`config.mk`:
```
export PLATFORM = ihp-sg13g2
export DESIGN_NAME = arb_grant_hold
export DESIGN_NICKNAME = d
export VERILOG_FILES = /design/src/rtl/arb_grant_hold.sv
export SDC_FILE = /design/constraint.sdc
export NUM_CORES = 1
export LEC_CHECK = 0
export BUFFER_PORTS_ARGS = -buffer_cell sg13g2_buf_2
export CAP_MARGIN = 30
export CELL_PAD_IN_SITES_DETAIL_PLACEMENT = 1
export CELL_PAD_IN_SITES_GLOBAL_PLACEMENT = 2
export CORE_MARGIN = 22
export CORE_UTILIZATION = 34
export CTS_CLUSTER_DIAMETER = 50
export DETAILED_ROUTE_END_ITERATION = 10
export PLACE_DENSITY_LB_ADDON = 0.1
export REMOVE_ABC_BUFFERS = 1
export SYNTH_ARGS = -nofsm -noshare
export SYNTH_HDL_FRONTEND = slang
export SYNTH_SLANG_ARGS = --single-unit
```
`constraint.sdc`:
```
create_clock -name clk -period 2.2 [get_ports clk]
set_input_delay 0.11 -clock clk [delete_from_list [all_inputs] [get_ports clk]]
set_output_delay 0.11 -clock clk [all_outputs]
set_load 0.02 [all_outputs]
```
`src/rtl/arb_grant_hold.sv`:
```
// Registered grant-hold stage behind the daisy-chain arbiter: latches a legal
// one-hot grant and holds bus ownership until release or hold-budget expiry.
module arb_grant_hold #(
  parameter  int unsigned N       = 8,
  parameter  int unsigned MAXHOLD = 16,
  localparam int unsigned IW      = $clog2(N),
  localparam int unsigned CW      = $clog2(MAXHOLD)
) (
  input  logic          clk,
  input  logic          reset,
  input  logic [0:N-1]  req,
  input  logic [0:N-1]  arb_gnt,
  output logic [0:N-1]  gnt,
  output logic          gnt_valid,
  output logic [IW-1:0] gnt_idx,
  output logic [CW-1:0] hold_cnt,
  output logic          expired,
  output logic          arb_err
);

  localparam logic [CW-1:0] CNT_MAX = CW'(MAXHOLD - 1);

  typedef enum logic [1:0] {
    S_IDLE,
    S_GRANT,
    S_RELEASE
  } state_t;

  state_t        state, state_d;
  logic [0:N-1]  gnt_d;
  logic [IW-1:0] idx_d;
  logic [CW-1:0] cnt_d;
  logic          expired_d;
  logic          arb_err_d;

  logic [IW-1:0] arb_idx;
  logic          arb_legal;
  logic          owner_req;
  logic          others_req;

  // Position of the arbiter's grant bit; only meaningful when arb_gnt is one-hot.
  always_comb begin
    arb_idx = '0;
    for (int i = 0; i < N; i++) begin
      if (arb_gnt[i]) arb_idx = IW'(i);
    end
  end

  assign arb_legal  = $onehot(arb_gnt) && ((arb_gnt & req) == arb_gnt);
  assign owner_req  = |(req & gnt);
  assign others_req = |(req & ~gnt);
  assign gnt_valid  = |gnt;

  // State register plus the registered outputs, all cleared asynchronously.
  always_ff @(posedge clk or posedge reset) begin
    if (reset) begin
      state    <= S_IDLE;
      gnt      <= '0;
      gnt_idx  <= '0;
      hold_cnt <= '0;
      expired  <= 1'b0;
      arb_err  <= 1'b0;
    end else begin
      state    <= state_d;
      gnt      <= gnt_d;
      gnt_idx  <= idx_d;
      hold_cnt <= cnt_d;
      expired  <= expired_d;
      arb_err  <= arb_err_d;
    end
  end

  // Next state and next registered outputs.
  always_comb begin
    state_d   = state;
    gnt_d     = gnt;
    idx_d     = gnt_idx;
    cnt_d     = hold_cnt;
    expired_d = 1'b0;
    arb_err_d = 1'b0;

    case (state)
      S_IDLE: begin
        if (arb_gnt != '0) begin
          if (arb_legal) begin
            gnt_d   = arb_gnt;
            idx_d   = arb_idx;
            cnt_d   = '0;
            state_d = S_GRANT;
          end else begin
            arb_err_d = 1'b1;
          end
        end
      end

      S_GRANT: begin
        // Owner release takes precedence over budget expiry on the same edge.
        if (!owner_req) begin
          gnt_d   = '0;
          idx_d   = '0;
          cnt_d   = '0;
          state_d = S_RELEASE;
        end else if ((hold_cnt == CNT_MAX) && others_req) begin
          gnt_d     = '0;
          idx_d     = '0;
          cnt_d     = '0;
          expired_d = 1'b1;
          state_d   = S_RELEASE;
        end else if (hold_cnt != CNT_MAX) begin
          cnt_d = hold_cnt + CW'(1);
        end
      end

      S_RELEASE: begin
        state_d = S_IDLE;
      end

      default: begin
        state_d = S_IDLE;
        gnt_d   = '0;
        idx_d   = '0;
        cnt_d   = '0;
      end
    endcase
  end

endmodule

```
=== Word level (Yosys, flattened, before mapping) ===
Cells that the tools add are included.

* $add $sub $neg: 8
* Equal/unequal tests: 10
* Multiplexer cells: 34
* Bitwise logic cells: 5
* Reductions and logical operators: 10

{| class="wikitable"
|+ Operators with widths
! operator !! number
|-
| 8-bit two-way mux || 4
|-
| 3-bit two-way mux || 10
|-
| 8-bit AND || 3
|-
| 8-bit one-hot mux with 3 select lines || 1
|-
| 8-bit OR reduction || 3
|-
| 4-bit two-way mux || 5
|-
| 4-bit one-hot mux with 3 select lines || 1
|-
| 3-bit one-hot mux with 3 select lines || 1
|-
| 1-bit by 1-bit adder with 2-bit output || 4
|-
| 8-bit equality test || 1
|-
| 2-bit two-way mux || 4
|-
| 4-bit inequality test (second input constant) || 2
|-
| 8-bit inverter || 1
|-
| 4-bit AND reduction || 2
|-
| 8-bit nonzero test || 1
|-
| 1-bit two-way mux || 7
|-
| 2-bit by 2-bit adder with 3-bit output || 2
|-
| 3-bit by 3-bit adder with 4-bit output || 1
|-
| 4-bit by 1-bit adder with 4-bit output (second input constant) || 1
|-
| 4-bit by 1-bit equality test with 1-bit output (second input constant) || 1
|-
| 4-bit equality test (second input constant) || 1
|-
| 2-bit inequality test (second input constant) || 2
|-
| 2-bit one-hot mux with 2 select lines || 1
|-
| 3-bit inequality test (second input constant) || 1
|-
| other kinds (6) || 7
|}

* Bits in registers: 19
* Input port bits: 18

=== Logic depth before layout (Yosys ltp) ===
Gate-level depths: netlist (run 1).

* Word-level depth: 10
* Gate-level depth with buffers: 8
* Mapped depth without buffers: 6

=== Least setup slack after synthesis (run 1) ===
OpenSTA, ideal clock, no wires.

* Path type: input-to-reg
* Start point: input port arb_gnt[7] (netlist name)
* End point: register gnt_idx[0]
* Setup time: 0.122 ns
* Arrival time: 1.123 ns
* Required time: 2.078 ns
* Path slack: 0.955 ns
* Cell stages on the path: 8
* Buffers on the path: 2
* Cells stage by stage: buf_8 -> xnor2_1 -> mux2_1 -> xnor2_1 -> or4_1 -> a21oi_2 -> buf_8 -> o21ai_1

* Cells in the longest elaborated chain, start to end: 7
* Elaborated cells between the ends (all ways): 15

{| class="wikitable"
|+ Ends and longest elaborated chain
! item !! RTL line !! text
|-
| start, declared || 12 || <nowiki>input logic [0:N-1] arb_gnt,</nowiki>
|-
| 1-bit by 1-bit adder with 2-bit output (implied by the code) || 49 || <nowiki>assign arb_legal = $onehot(arb_gnt) && ((arb_gnt & req) == arb_gnt);</nowiki>
|-
| 2-bit by 2-bit adder with 3-bit output (implied by the code) || 49 ||
|-
| 3-bit by 3-bit adder with 4-bit output (implied by the code) || 49 ||
|-
| 4-bit by 1-bit equality test with 1-bit output || 49 ||
|-
| 1-bit logical AND || 49 ||
|-
| 2-bit inequality test (no line) || -- ||
|-
| 4-bit AND reduction (no line) || -- ||
|-
| end signal, assigned || 66 || <nowiki>gnt_idx <= idx_d;</nowiki>
|-
| end, declared || 15 || <nowiki>output logic [IW-1:0] gnt_idx,</nowiki>
|}

Parallel ways exist; a longest one is shown, timed or not. The select of a mux whose other input is x is not followed.
A chain may end at the register's enable or synchronous reset.

=== Worst setup path after layout (run 1) ===
* Start point: input port arb_gnt[7] (netlist name)
* End point: register gnt[3] (netlist name)

* Cells in the longest elaborated chain, start to end: 7
* Elaborated cells between the ends (all ways): 11

{| class="wikitable"
|+ Ends and longest elaborated chain
! item !! RTL line !! text
|-
| 1-bit by 1-bit adder with 2-bit output (implied by the code) || 49 ||
|-
| 2-bit by 2-bit adder with 3-bit output (implied by the code) || 49 ||
|-
| 3-bit by 3-bit adder with 4-bit output (implied by the code) || 49 ||
|-
| 4-bit by 1-bit equality test with 1-bit output || 49 ||
|-
| 1-bit logical AND || 49 ||
|-
| 2-bit inequality test (no line) || -- ||
|-
| 4-bit AND reduction (no line) (*) || -- ||
|-
| end signal, assigned || 65 || <nowiki>gnt <= gnt_d;</nowiki>
|-
| end, declared || 13 || <nowiki>output logic [0:N-1] gnt,</nowiki>
|}

Every way passes the cells marked *; elsewhere a longest branch is shown, timed or not.

==> results of run 1 <==
[stage by stage]
stage,cell area (um^2),total power (uW),cells
2_1_floorplan,1999,666.7,140
3_3_place_gp,2353,760.1,180
3_5_place_dp,2353,764.1,180
4_1_cts,2431,926.4,186
5_1_grt,2431,958.5,186
6_report,2431,914.5,186
[cell type report]
| class | instances | area share [%] |
|---|---|---|
| flip-flops and latches | 19 | 38.28 |
| clock inverters | 1 | 0.2239 |
| clock buffers | 5 | 2.985 |
| repair buffers | 40 | 14.55 |
| multi-input cells | 102 | 39.70 |
| inverters | 19 | 4.254 |
[cell families after synthesis]
group	Yosys count
AO/OA/AOI/OAI	37
XOR/XNOR	2
buffers and inverters	23
flip-flops	19
multiplexers	2
AND/OR/NAND/NOR	61
[worst paths after layout]
path | slack (ps) | depth (start not counted) | from | endpoint
max | 620 | 8 | arb_gnt[7] | gnt[3]$_DFFE_PP0P_
min | 110 | 3 | arb_gnt[2] | gnt[2]$_DFFE_PP0P_
max reg2reg | 760 | 7 | state[0]$_DFFE_PP0P_ | gnt[3]$_DFFE_PP0P_
min reg2reg | 300 | 2 | gnt_idx[2]$_DFFE_PP0P_ | gnt_idx[2]$_DFFE_PP0P_
max in group asynchronous | 1680 | 3 | reset | gnt[3]$_DFFE_PP0P_
min in group asynchronous | 220 | 2 | reset | hold_cnt[2]$_DFFE_PP0P_
[power breakdown]
group          internal (uW)  switching, uW
sequential               529           31.8
combinational           83.8            108
clock                   84.8           76.8
[sequential cells by signal, summed over array words and instances, names as in the netlist]
register and cells:
expired 1, hold_cnt 4, gnt 8, gnt_idx 3
state 2, arb_err 1
[routing by layer]
layer | vias up | wire, um | share of wire (%) | GRT usage (%)
Metal5 | - | 0 | 0 | 0
Metal4 | 0 | 137 | 2.5 | 0
Metal3 | 19 | 2367 | 43 | 7.991
Metal2 | 501 | 2954 | 54 | 13.73
Metal1 | 586 | - | - | -
[cells in the mapped netlist]
cell / instances
a21oi_2: 1
and2_1: 2
nand3_1: 3
or4_1: 2
buf_2: 2
xnor2_1: 2
o21ai_1: 20
inv_1: 19
nor2b_1: 4
mux2_1: 2
or2_1: 2
nand2b_1: 13
and3_1: 1
a21o_1: 1
a221oi_1: 1
a21oi_1: 9
nor3_1: 1
a22oi_1: 5
nor4_1: 6
nand4_1: 3
dfrbpq_1: 19
buf_8: 2
nor2_1: 10
nand2_1: 14
[critical path, stage by stage]
cell and delay, ps:
buf_2 100, xnor2_1 160, mux2_1 200, xnor2_1 120
nor4_1 530, buf_1 260, nand2_1 90, o21ai_1 50
==> metrics, run 1 <==
commonest non-fill, non-tap cell in the layout buf_2; hold crit path type primary input to register; Routed WL 5459 um; Inserted Clock Buffers 5; Sink Count 19; tap cells 0; IR drop worst, VDD 2.708 mV; TritonCTS clock tree done; xor/xnor share of the synthesized area 1.406%; first-pass GRT wire length 8150 um; outcome completed; startpoint types primary input; WP data arrival 1640 ps; final setup violation count 0; register area share after synthesis 45.08%; CTS H-tree depth 2; Crit. End Element register; vias in the first global route 1174; initial DRC count 57; Remaining DRCs 0; normalized max-slew margin 76.28%; io pins 36; share of layout cells above drive strength 1 22.04%; # Post-CTS Setup Buffers 0; multiplexer share of the synthesized area 1.758%; hold_buf cts 0; Routed wire per std cell 29.35 um; Clock Skew 2.471 ps; iteration count of the initial detailed-routing pass 4; die height 121.9 um; min cycle time layout 1582 ps; area share of the largest cell type after synthesis 45.08%; Compound-Gate Fraction of Synth Area 17.39%; detailed placement HPWL 4498 um; leak pwr 0.2096 uW; area grow syn2layout 17.75%; Final ANT Viol Nets 0; Clk pin slew, worst setup/hold paths 40 ps; Slew @ Worst Pin 594.8 ps; worst-path maximum fanout 8; unrepaired setup endpoints after global routing false; largest area contributor in the netlist dfrbpq_1; final hold vios 0; quantity of gates resized following cts 0; number of fillers in the final layout 438; main combinational cell family by area after synthesis simple AND/OR/NAND/NOR gates; maximum clock insertion buffer count 2; Max-cap violations 0; Synth cell types 24; pre-CTS WS 457.1 ps; critical path class primary input to register; total negative slack 0 ps; Core Rows 20; max-slew violations 0; initial antenna violation count 0; Core Box Area 5879 um^2; final core utilization 41.36%; vias post-DR 1106; sequential cell area 930.8 um^2; largest net degree at the start of global routing 9; nets@finish 205; GPL Wtd Cong 0.5167; vias per cell 5.946; Max Freq 0.6321 GHz; Die Area 14870 um^2; CP Data Required Time 2250 ps; yosys warns 1; Starting Density 35.12%; area occupied by multi-input gates 965.3 um^2; Die X 121.9 um; register bit total from synthesis 19; IO buf count 35; most frequent cells in the layout 35 x buf_2, 20 x inv_1, 20 x o21ai_1; Simple-Gate Fraction of Synth Area 26.19%; mapped cell area 2065 um^2; period utilisation layout 71.92%; GR Util All Layers 5.243%; post-synthesis area per instance 14.34 um^2; Root Driver buf_4; Clock Latency Late Sink 190 ps; Synth Instances 144; Power Density 376.1 nW/um^2; Overflow after GRT 0; # diodes 0; largest cells by area after synthesis dfrbpq_1 45%, o21ai_1 8.8%, nand2b_1 5.7%, inv_1 5.0%, nand2_1 4.9%; Final WS setup 617.8 ps; Hold WS 107.1 ps; max-fanout violation count 0
Power figures use the tool's default switching activity.
==> run 2: changes to the inputs <==
Settings changed: CORE_UTILIZATION 34 to 32.
Clock period 2.2 ns to 1.6 ns, I/O delays scaled along.
==> run 2 against run 1 <==
Cell count up 1.1%. First-iteration DRC count rose by 28%. Count of clock-buffer cells in the layout is the same. Global-route usage shrank 0.30 points. Clock power up 40%. Clock skew about the same. Hold slack got worse by 14 ps. Sequential share of layout area down 0.23 points. Combinational power rose by 38%. Final area up 0.60%. Via count grew 2.2%. Critical endpoint is now gnt_idx[1]$_DFFE_PP0P_. Highest routed layer unchanged.
==> metrics, run 2 (synthesized netlist as in run 1, its figures left out) <==
Routed wire per std cell 28.80 um (-1.9%); IR drop worst, VDD 3.137 mV (+16%); min cycle time layout 1393 ps; maximum clock insertion buffer count 2 (unchanged); TritonCTS clock tree done; critical path class primary input to register; IO buf count 35 (unchanged); Final WS setup 207.1 ps (-410.8 ps); placed insts 182 (+1.1%); Inserted Clock Buffers 5 (unchanged); Max-cap violations 0 (unchanged); Max stage delay cell, worst path or4_1; nets@finish 207 (+0.98%); first-pass GRT wire length 8200 um (+0.61%); most used cell, CP xnor2_1; Clock Skew 2.095 ps (-0.3759 ps); Non-Filler Instances 188 (+1.1%); top flop regs gnt x8, hold_cnt x4, gnt_idx x3; initial antenna violation count 0 (unchanged); WP data arrival 1460 ps (-180 ps); final core utilization 38.44% (-2.9 points); io pins 36 (unchanged); vias in the first global route 1204 (+2.6%); Remaining DRCs 0 (unchanged); total negative slack 0 ps (unchanged); Core Rows 21 (+5.0%); die height 124.3 um (+2.0%); max-fanout violation count 0 (unchanged); Die X 124.3 um (+2.0%); vias per cell 6.011 (+1.1%); period utilisation layout 87.06%; detailed placement HPWL 4573 um (+1.7%); number of fillers in the final layout 484 (+11%); hold_buf cts 0 (unchanged); DRT Metal2 WL 3115 um (+5.5%); Max Freq 0.7179 GHz; sequential share of power 61.0% (-0.4 points); Sink Count 19 (unchanged); tap cells 0 (unchanged); # Post-CTS Setup Buffers 0 (unchanged); most frequent cells in the layout 35 x buf_2, 20 x inv_1, 20 x o21ai_1; unrepaired setup endpoints after global routing false; worst-path maximum fanout 8 (unchanged); share of layout cells above drive strength 1 21.81% (-0.23 points); Clock Latency Late Sink 190 ps (about the same); vias post-DR 1130 (+2.2%); Switch Pwr 301.0 uW (+39%); Metal4 WL post-DR 108 um (-21%); Comb pwr share 21.0% (about the same); # diodes 0 (unchanged); startpoint types primary input; CP Data Required Time 1660 ps (-590 ps); Clk pin slew, worst setup/hold paths 40 ps (about the same); sw frac 23.87% (+0.19 points); initial DRC count 73 (+28%); Overflow after GRT 0 (unchanged); Die Area 15460 um^2 (+4.0%); largest net degree at the start of global routing 9 (unchanged); outcome completed; hold crit path type primary input to register; Largest register FFs 8 (unchanged); commonest non-fill, non-tap cell in the layout buf_2; GPL Wtd Cong 0.5119 (-0.93%); internal power 959.8 uW (+38%); Most flops, register gnt; clock network power share 18.0% (+0.3 points); leak pwr 0.2356 uW (+12%); GR Util All Layers 4.944% (-0.30 points); iteration count of the initial detailed-routing pass 4 (unchanged); crit-path max cell delay 300 ps (-230 ps); Metal3 routed WL 2190 um (-7.5%); final hold vios 0 (unchanged); max-slew violations 0 (unchanged); Crit. End Element register; final setup violation count 0 (unchanged); CP Launch Point arb_gnt[7]; area grow syn2layout 18.45%; Root Driver buf_4; Core Box Area 6363 um^2 (+8.2%); Slew @ Worst Pin 286.4 ps (-308.4 ps); Power Density 515.6 nW/um^2 (+37%); worst path cell trace buf_2 > xnor2_1 > mux2_1 > xnor2_1 > or4_1 > a21oi_2 > buf_1 > o21ai_1; Final ANT Viol Nets 0 (unchanged); quantity of gates resized following cts 0 (unchanged); Routed WL 5414 um (-0.82%); CTS H-tree depth 2 (unchanged); pre-CTS WS 25.15 ps (-432.0 ps); normalized max-slew margin 88.58% (+12 points); Reg-to-Reg Start gnt[3]$_DFFE_PP0P_; worst hold path startpoint arb_gnt[3]; Starting Density 32.45% (-2.7 points)
-- run 2: changes by cell type in the layout (fill, tap and decap cells not counted) --
cell   before  now
buf_1       5    7
-- run 2: cell type report --
class / count / area (um^2) / share of cell area [%]
flip-flops and latches: 19 / 930.8 / 38.06
repair buffers: 42 / 368.3 / 15.06
clock buffers: 5 / 72.58 / 2.967
multi-input cells: 102 / 965.3 / 39.47
clock inverters: 1 / 5.443 / 0.2226
inverters: 19 / 103.4 / 4.228
-- run 2: critical path, delay by kind of cell --
kind / cells / cell delay, ps
buf+inv: 2 / 310
simple gates: 1 / 300
compound gates: 2 / 290
xor+xnor: 2 / 280
mux: 1 / 200
-- run 2: per-layer routing --
layer / up-vias / global-route usage, % / part of all wire (%)
Metal5: - / 0 / 0
Metal3: 12 / 7.261 / 40
Metal4: 0 / 0.1833 / 2.0
Metal1: 592 / - / -
Metal2: 526 / 13.11 / 58
-- run 2: power by group through the flow --
stage,combinational (uW),sequential (uW),clock (uW)
global route,292,775,250
floorplan,116,800,0
finish,265,769,227
global placement,268,775,0
CTS,271,770,231
detailed placement,271,777,0
-- run 2: worst paths after layout --
path | end | slack [ps] | depth (start not counted)
worst max-delay path | gnt_idx[1]$_DFFE_PP0P_ | 210 | 8
worst min-delay path | gnt[3]$_DFFE_PP0P_ | 90 | 3
worst max register to register | gnt_idx[1]$_DFFE_PP0P_ | 240 | 7
worst min register to register | gnt_idx[2]$_DFFE_PP0P_ | 310 | 2
max in group asynchronous | state[1]$_DFFE_PP0P_ | 1120 | 3
min in group asynchronous | gnt[5]$_DFFE_PP0P_ | 180 | 2
-- run 2: through the flow --
stage,instance area [um^2],hold slack (ps),total power (uW)
2_1_floorplan,1999,175.6,916.7
3_3_place_gp,2368,281.4,1042
3_5_place_dp,2368,291.5,1048
4_1_cts,2446,89.93,1272
5_1_grt,2446,97.29,1317
6_report,2446,93.28,1261
==> run 3: changes to the inputs <==
Settings changed: REMOVE_ABC_BUFFERS 1 to not set.
==> run 3 against run 2 <==
Non-clock buffer count unchanged. Hold slack worse by 1.7 ps. Global-route usage up 0.072 points. Sequential cell count unchanged. Combinational power about the same. Register-to-register slack better by 60 ps. Count of clock-buffer cells in the layout unchanged. Via count about the same. First-iteration DRC count down 30%. Critical path depth down 1. Clock skew up 2.2 ps. Sequential share of layout area down 0.28 points. Largest power group unchanged. Highest routed layer unchanged.
==> metrics, run 3 (synthesized netlist as in run 1, its figures left out) <==
Sink Count 19 (unchanged); most used cell, CP o21ai_1; Routed WL 5614 um (+3.7%); initial DRC count 51 (-30%); Buf+Inv Stages, Crit Path 1 (-1); Reg-to-Reg Start gnt[4]$_DFFE_PP0P_; Metal3 routed WL 2503 um (+14%); vias in the first global route 1206 (+0.17%); max-slew violations 0 (unchanged); Slew @ Worst Pin 350.3 ps (+63.85 ps); outcome completed; Remaining DRCs 0 (unchanged); CP Launch Point gnt[4]$_DFFE_PP0P_; final setup violation count 0 (unchanged); Die Area 15460 um^2 (unchanged); Max stage delay cell, worst path dfrbpq_1; Reg2Reg Setup Slack 300 ps (+60 ps); GR Util All Layers 5.017% (+0.072 points); Clock Skew 4.319 ps (+2.224 ps); Hold WS 91.55 ps (-1.738 ps); GPL Wtd Cong 0.5608 (+9.6%); Pwr Total 1265 uW (+0.33%); unrepaired setup endpoints after global routing false; initial antenna violation count 0 (unchanged); Worst Reg2Reg Path Length in Cells 7 (unchanged); Metal4 WL post-DR 25 um (-77%); Starting Density 32.45% (unchanged); io pins 36 (unchanged); Critical R2R Capture gnt_idx[0]$_DFFE_PP0P_; vias per cell 6.005 (about the same); die height 124.3 um (unchanged); Clock Latency Late Sink 190 ps (about the same); CP Data Required Time 1660 ps (about the same); critical path class register to register; WP data arrival 1360 ps (-100 ps); Final ANT Viol Nets 0 (unchanged); Largest register FFs 8 (unchanged); Overflow after GRT 0 (unchanged); startpoint types register; Die X 124.3 um (unchanged); Clk pin slew, worst setup/hold paths 40 ps (about the same); hold crit path type primary input to register; CP Depth 7 (-1); Power Density 513.5 nW/um^2 (-0.41%); Root Driver buf_4; maximum clock insertion buffer count 2 (unchanged); Max Freq 0.7678 GHz (+6.9%); IR drop worst, VDD 3.108 mV (-0.93%); # diodes 0 (unchanged); CTS H-tree depth 2 (unchanged); share of layout cells above drive strength 1 22.87% (+1.1 points); nets@finish 207 (unchanged); crit path to gnt_idx[0]$_DFFE_PP0P_; leak pwr 0.2352 uW (-0.18%); Inserted Clock Buffers 5 (unchanged); crit-path max cell delay 240 ps (-60 ps); min cycle time layout 1302 ps (-90.51 ps); detailed placement HPWL 4606 um (+0.72%); final hold vios 0 (unchanged); vias post-DR 1129 (-0.088%); top flop regs gnt x8, hold_cnt x4, gnt_idx x3; IO buf count 35 (unchanged); Routed wire per std cell 29.86 um (+3.7%); first-pass GRT wire length 8337 um (+1.7%); most frequent cells in the layout 36 x buf_2, 20 x inv_1, 20 x o21ai_1; commonest non-fill, non-tap cell in the layout buf_2; DRT Metal2 WL 3085 um (-0.96%); Core Box Area 6363 um^2 (unchanged); Crit. End Element register; normalized max-slew margin 86.03% (-2.5 points); synthesized net count 162; iteration count of the initial detailed-routing pass 4 (unchanged); worst-path maximum fanout 8 (unchanged); period utilisation layout 81.40% (-5.7 points); tap cells 0 (unchanged); worst path cell trace nand2b_1 > nand4_1 > o21ai_1 > and2_1 > a21oi_2 > buf_2 > o21ai_1; # Post-CTS Setup Buffers 0 (unchanged); area grow syn2layout 19.33%; quantity of gates resized following cts 0 (unchanged); Core Rows 21 (unchanged); max-fanout violation count 0 (unchanged); Max-cap violations 0 (unchanged); largest net degree at the start of global routing 9 (unchanged); total negative slack 0 ps (unchanged); Most flops, register gnt; Largest delay share family, worst path simple AND/OR/NAND/NOR gates; hold_buf cts 0 (unchanged); TritonCTS clock tree done
run 3: changes by cell type in the layout (fill, tap and decap cells not counted):
cell	change
buf_1	-2
buf_2	+1
buf_8	+1
run 3: worst min-delay path by stage:
stage | from | endpoint | slack [ps] | cells after the start
4_1_cts | arb_gnt[0] | gnt[0]$_DFFE_PP0P_ | 80 | 3
2_1_floorplan | arb_gnt[0] | gnt[0]$_DFFE_PP0P_ | 180 | 2
3_3_place_gp | arb_gnt[0] | gnt[0]$_DFFE_PP0P_ | 280 | 3
3_5_place_dp | arb_gnt[0] | gnt[0]$_DFFE_PP0P_ | 280 | 3
5_1_grt | arb_gnt[0] | gnt[0]$_DFFE_PP0P_ | 80 | 3
6_report | arb_gnt[0] | gnt[0]$_DFFE_PP0P_ | 90 | 3
run 3: power by group:
| group | internal [uW] | total, uW | switching (uW) |
|---|---|---|---|
| clock network | 117 | 228 | 111 |
| registers | 727 | 770 | 42.7 |
| logic | 116 | 267 | 151 |
run 3: layout make-up:
| cell class | count | area (um^2) |
|---|---|---|
| fill | 483 | 3899 |
| multi-input combinational | 102 | 965.3 |
| sequential | 19 | 930.8 |
| timing repair buffer | 42 | 386.5 |
| inverter | 19 | 103.4 |
| clock buffer | 5 | 72.58 |
| clock inverter | 1 | 5.443 |
run 3: per-layer routing:
metal	track usage, %	part of all wire, %
Metal2	12.62	55
Metal3	8.016	45
Metal4	0	0.45
Metal5	0	0
run 3: through the flow:
stage | area (um^2) | setup WS [ps] | std cells | utilization [%]
after floorplan | 2065 | 385.2 | 144 | -
after global placement | 2386 | 172.0 | 182 | 37.50
after detailed placement | 2386 | 121.1 | 182 | 37.50
after CTS | 2464 | 304.1 | 188 | 38.72
after global routing | 2464 | 197.1 | 188 | 38.72
final | 2464 | 297.6 | 188 | 38.72
run 3: worst min-delay path: stages:
cell     delay, ps
buf_2           80
nand2_1         40
o21ai_1         40
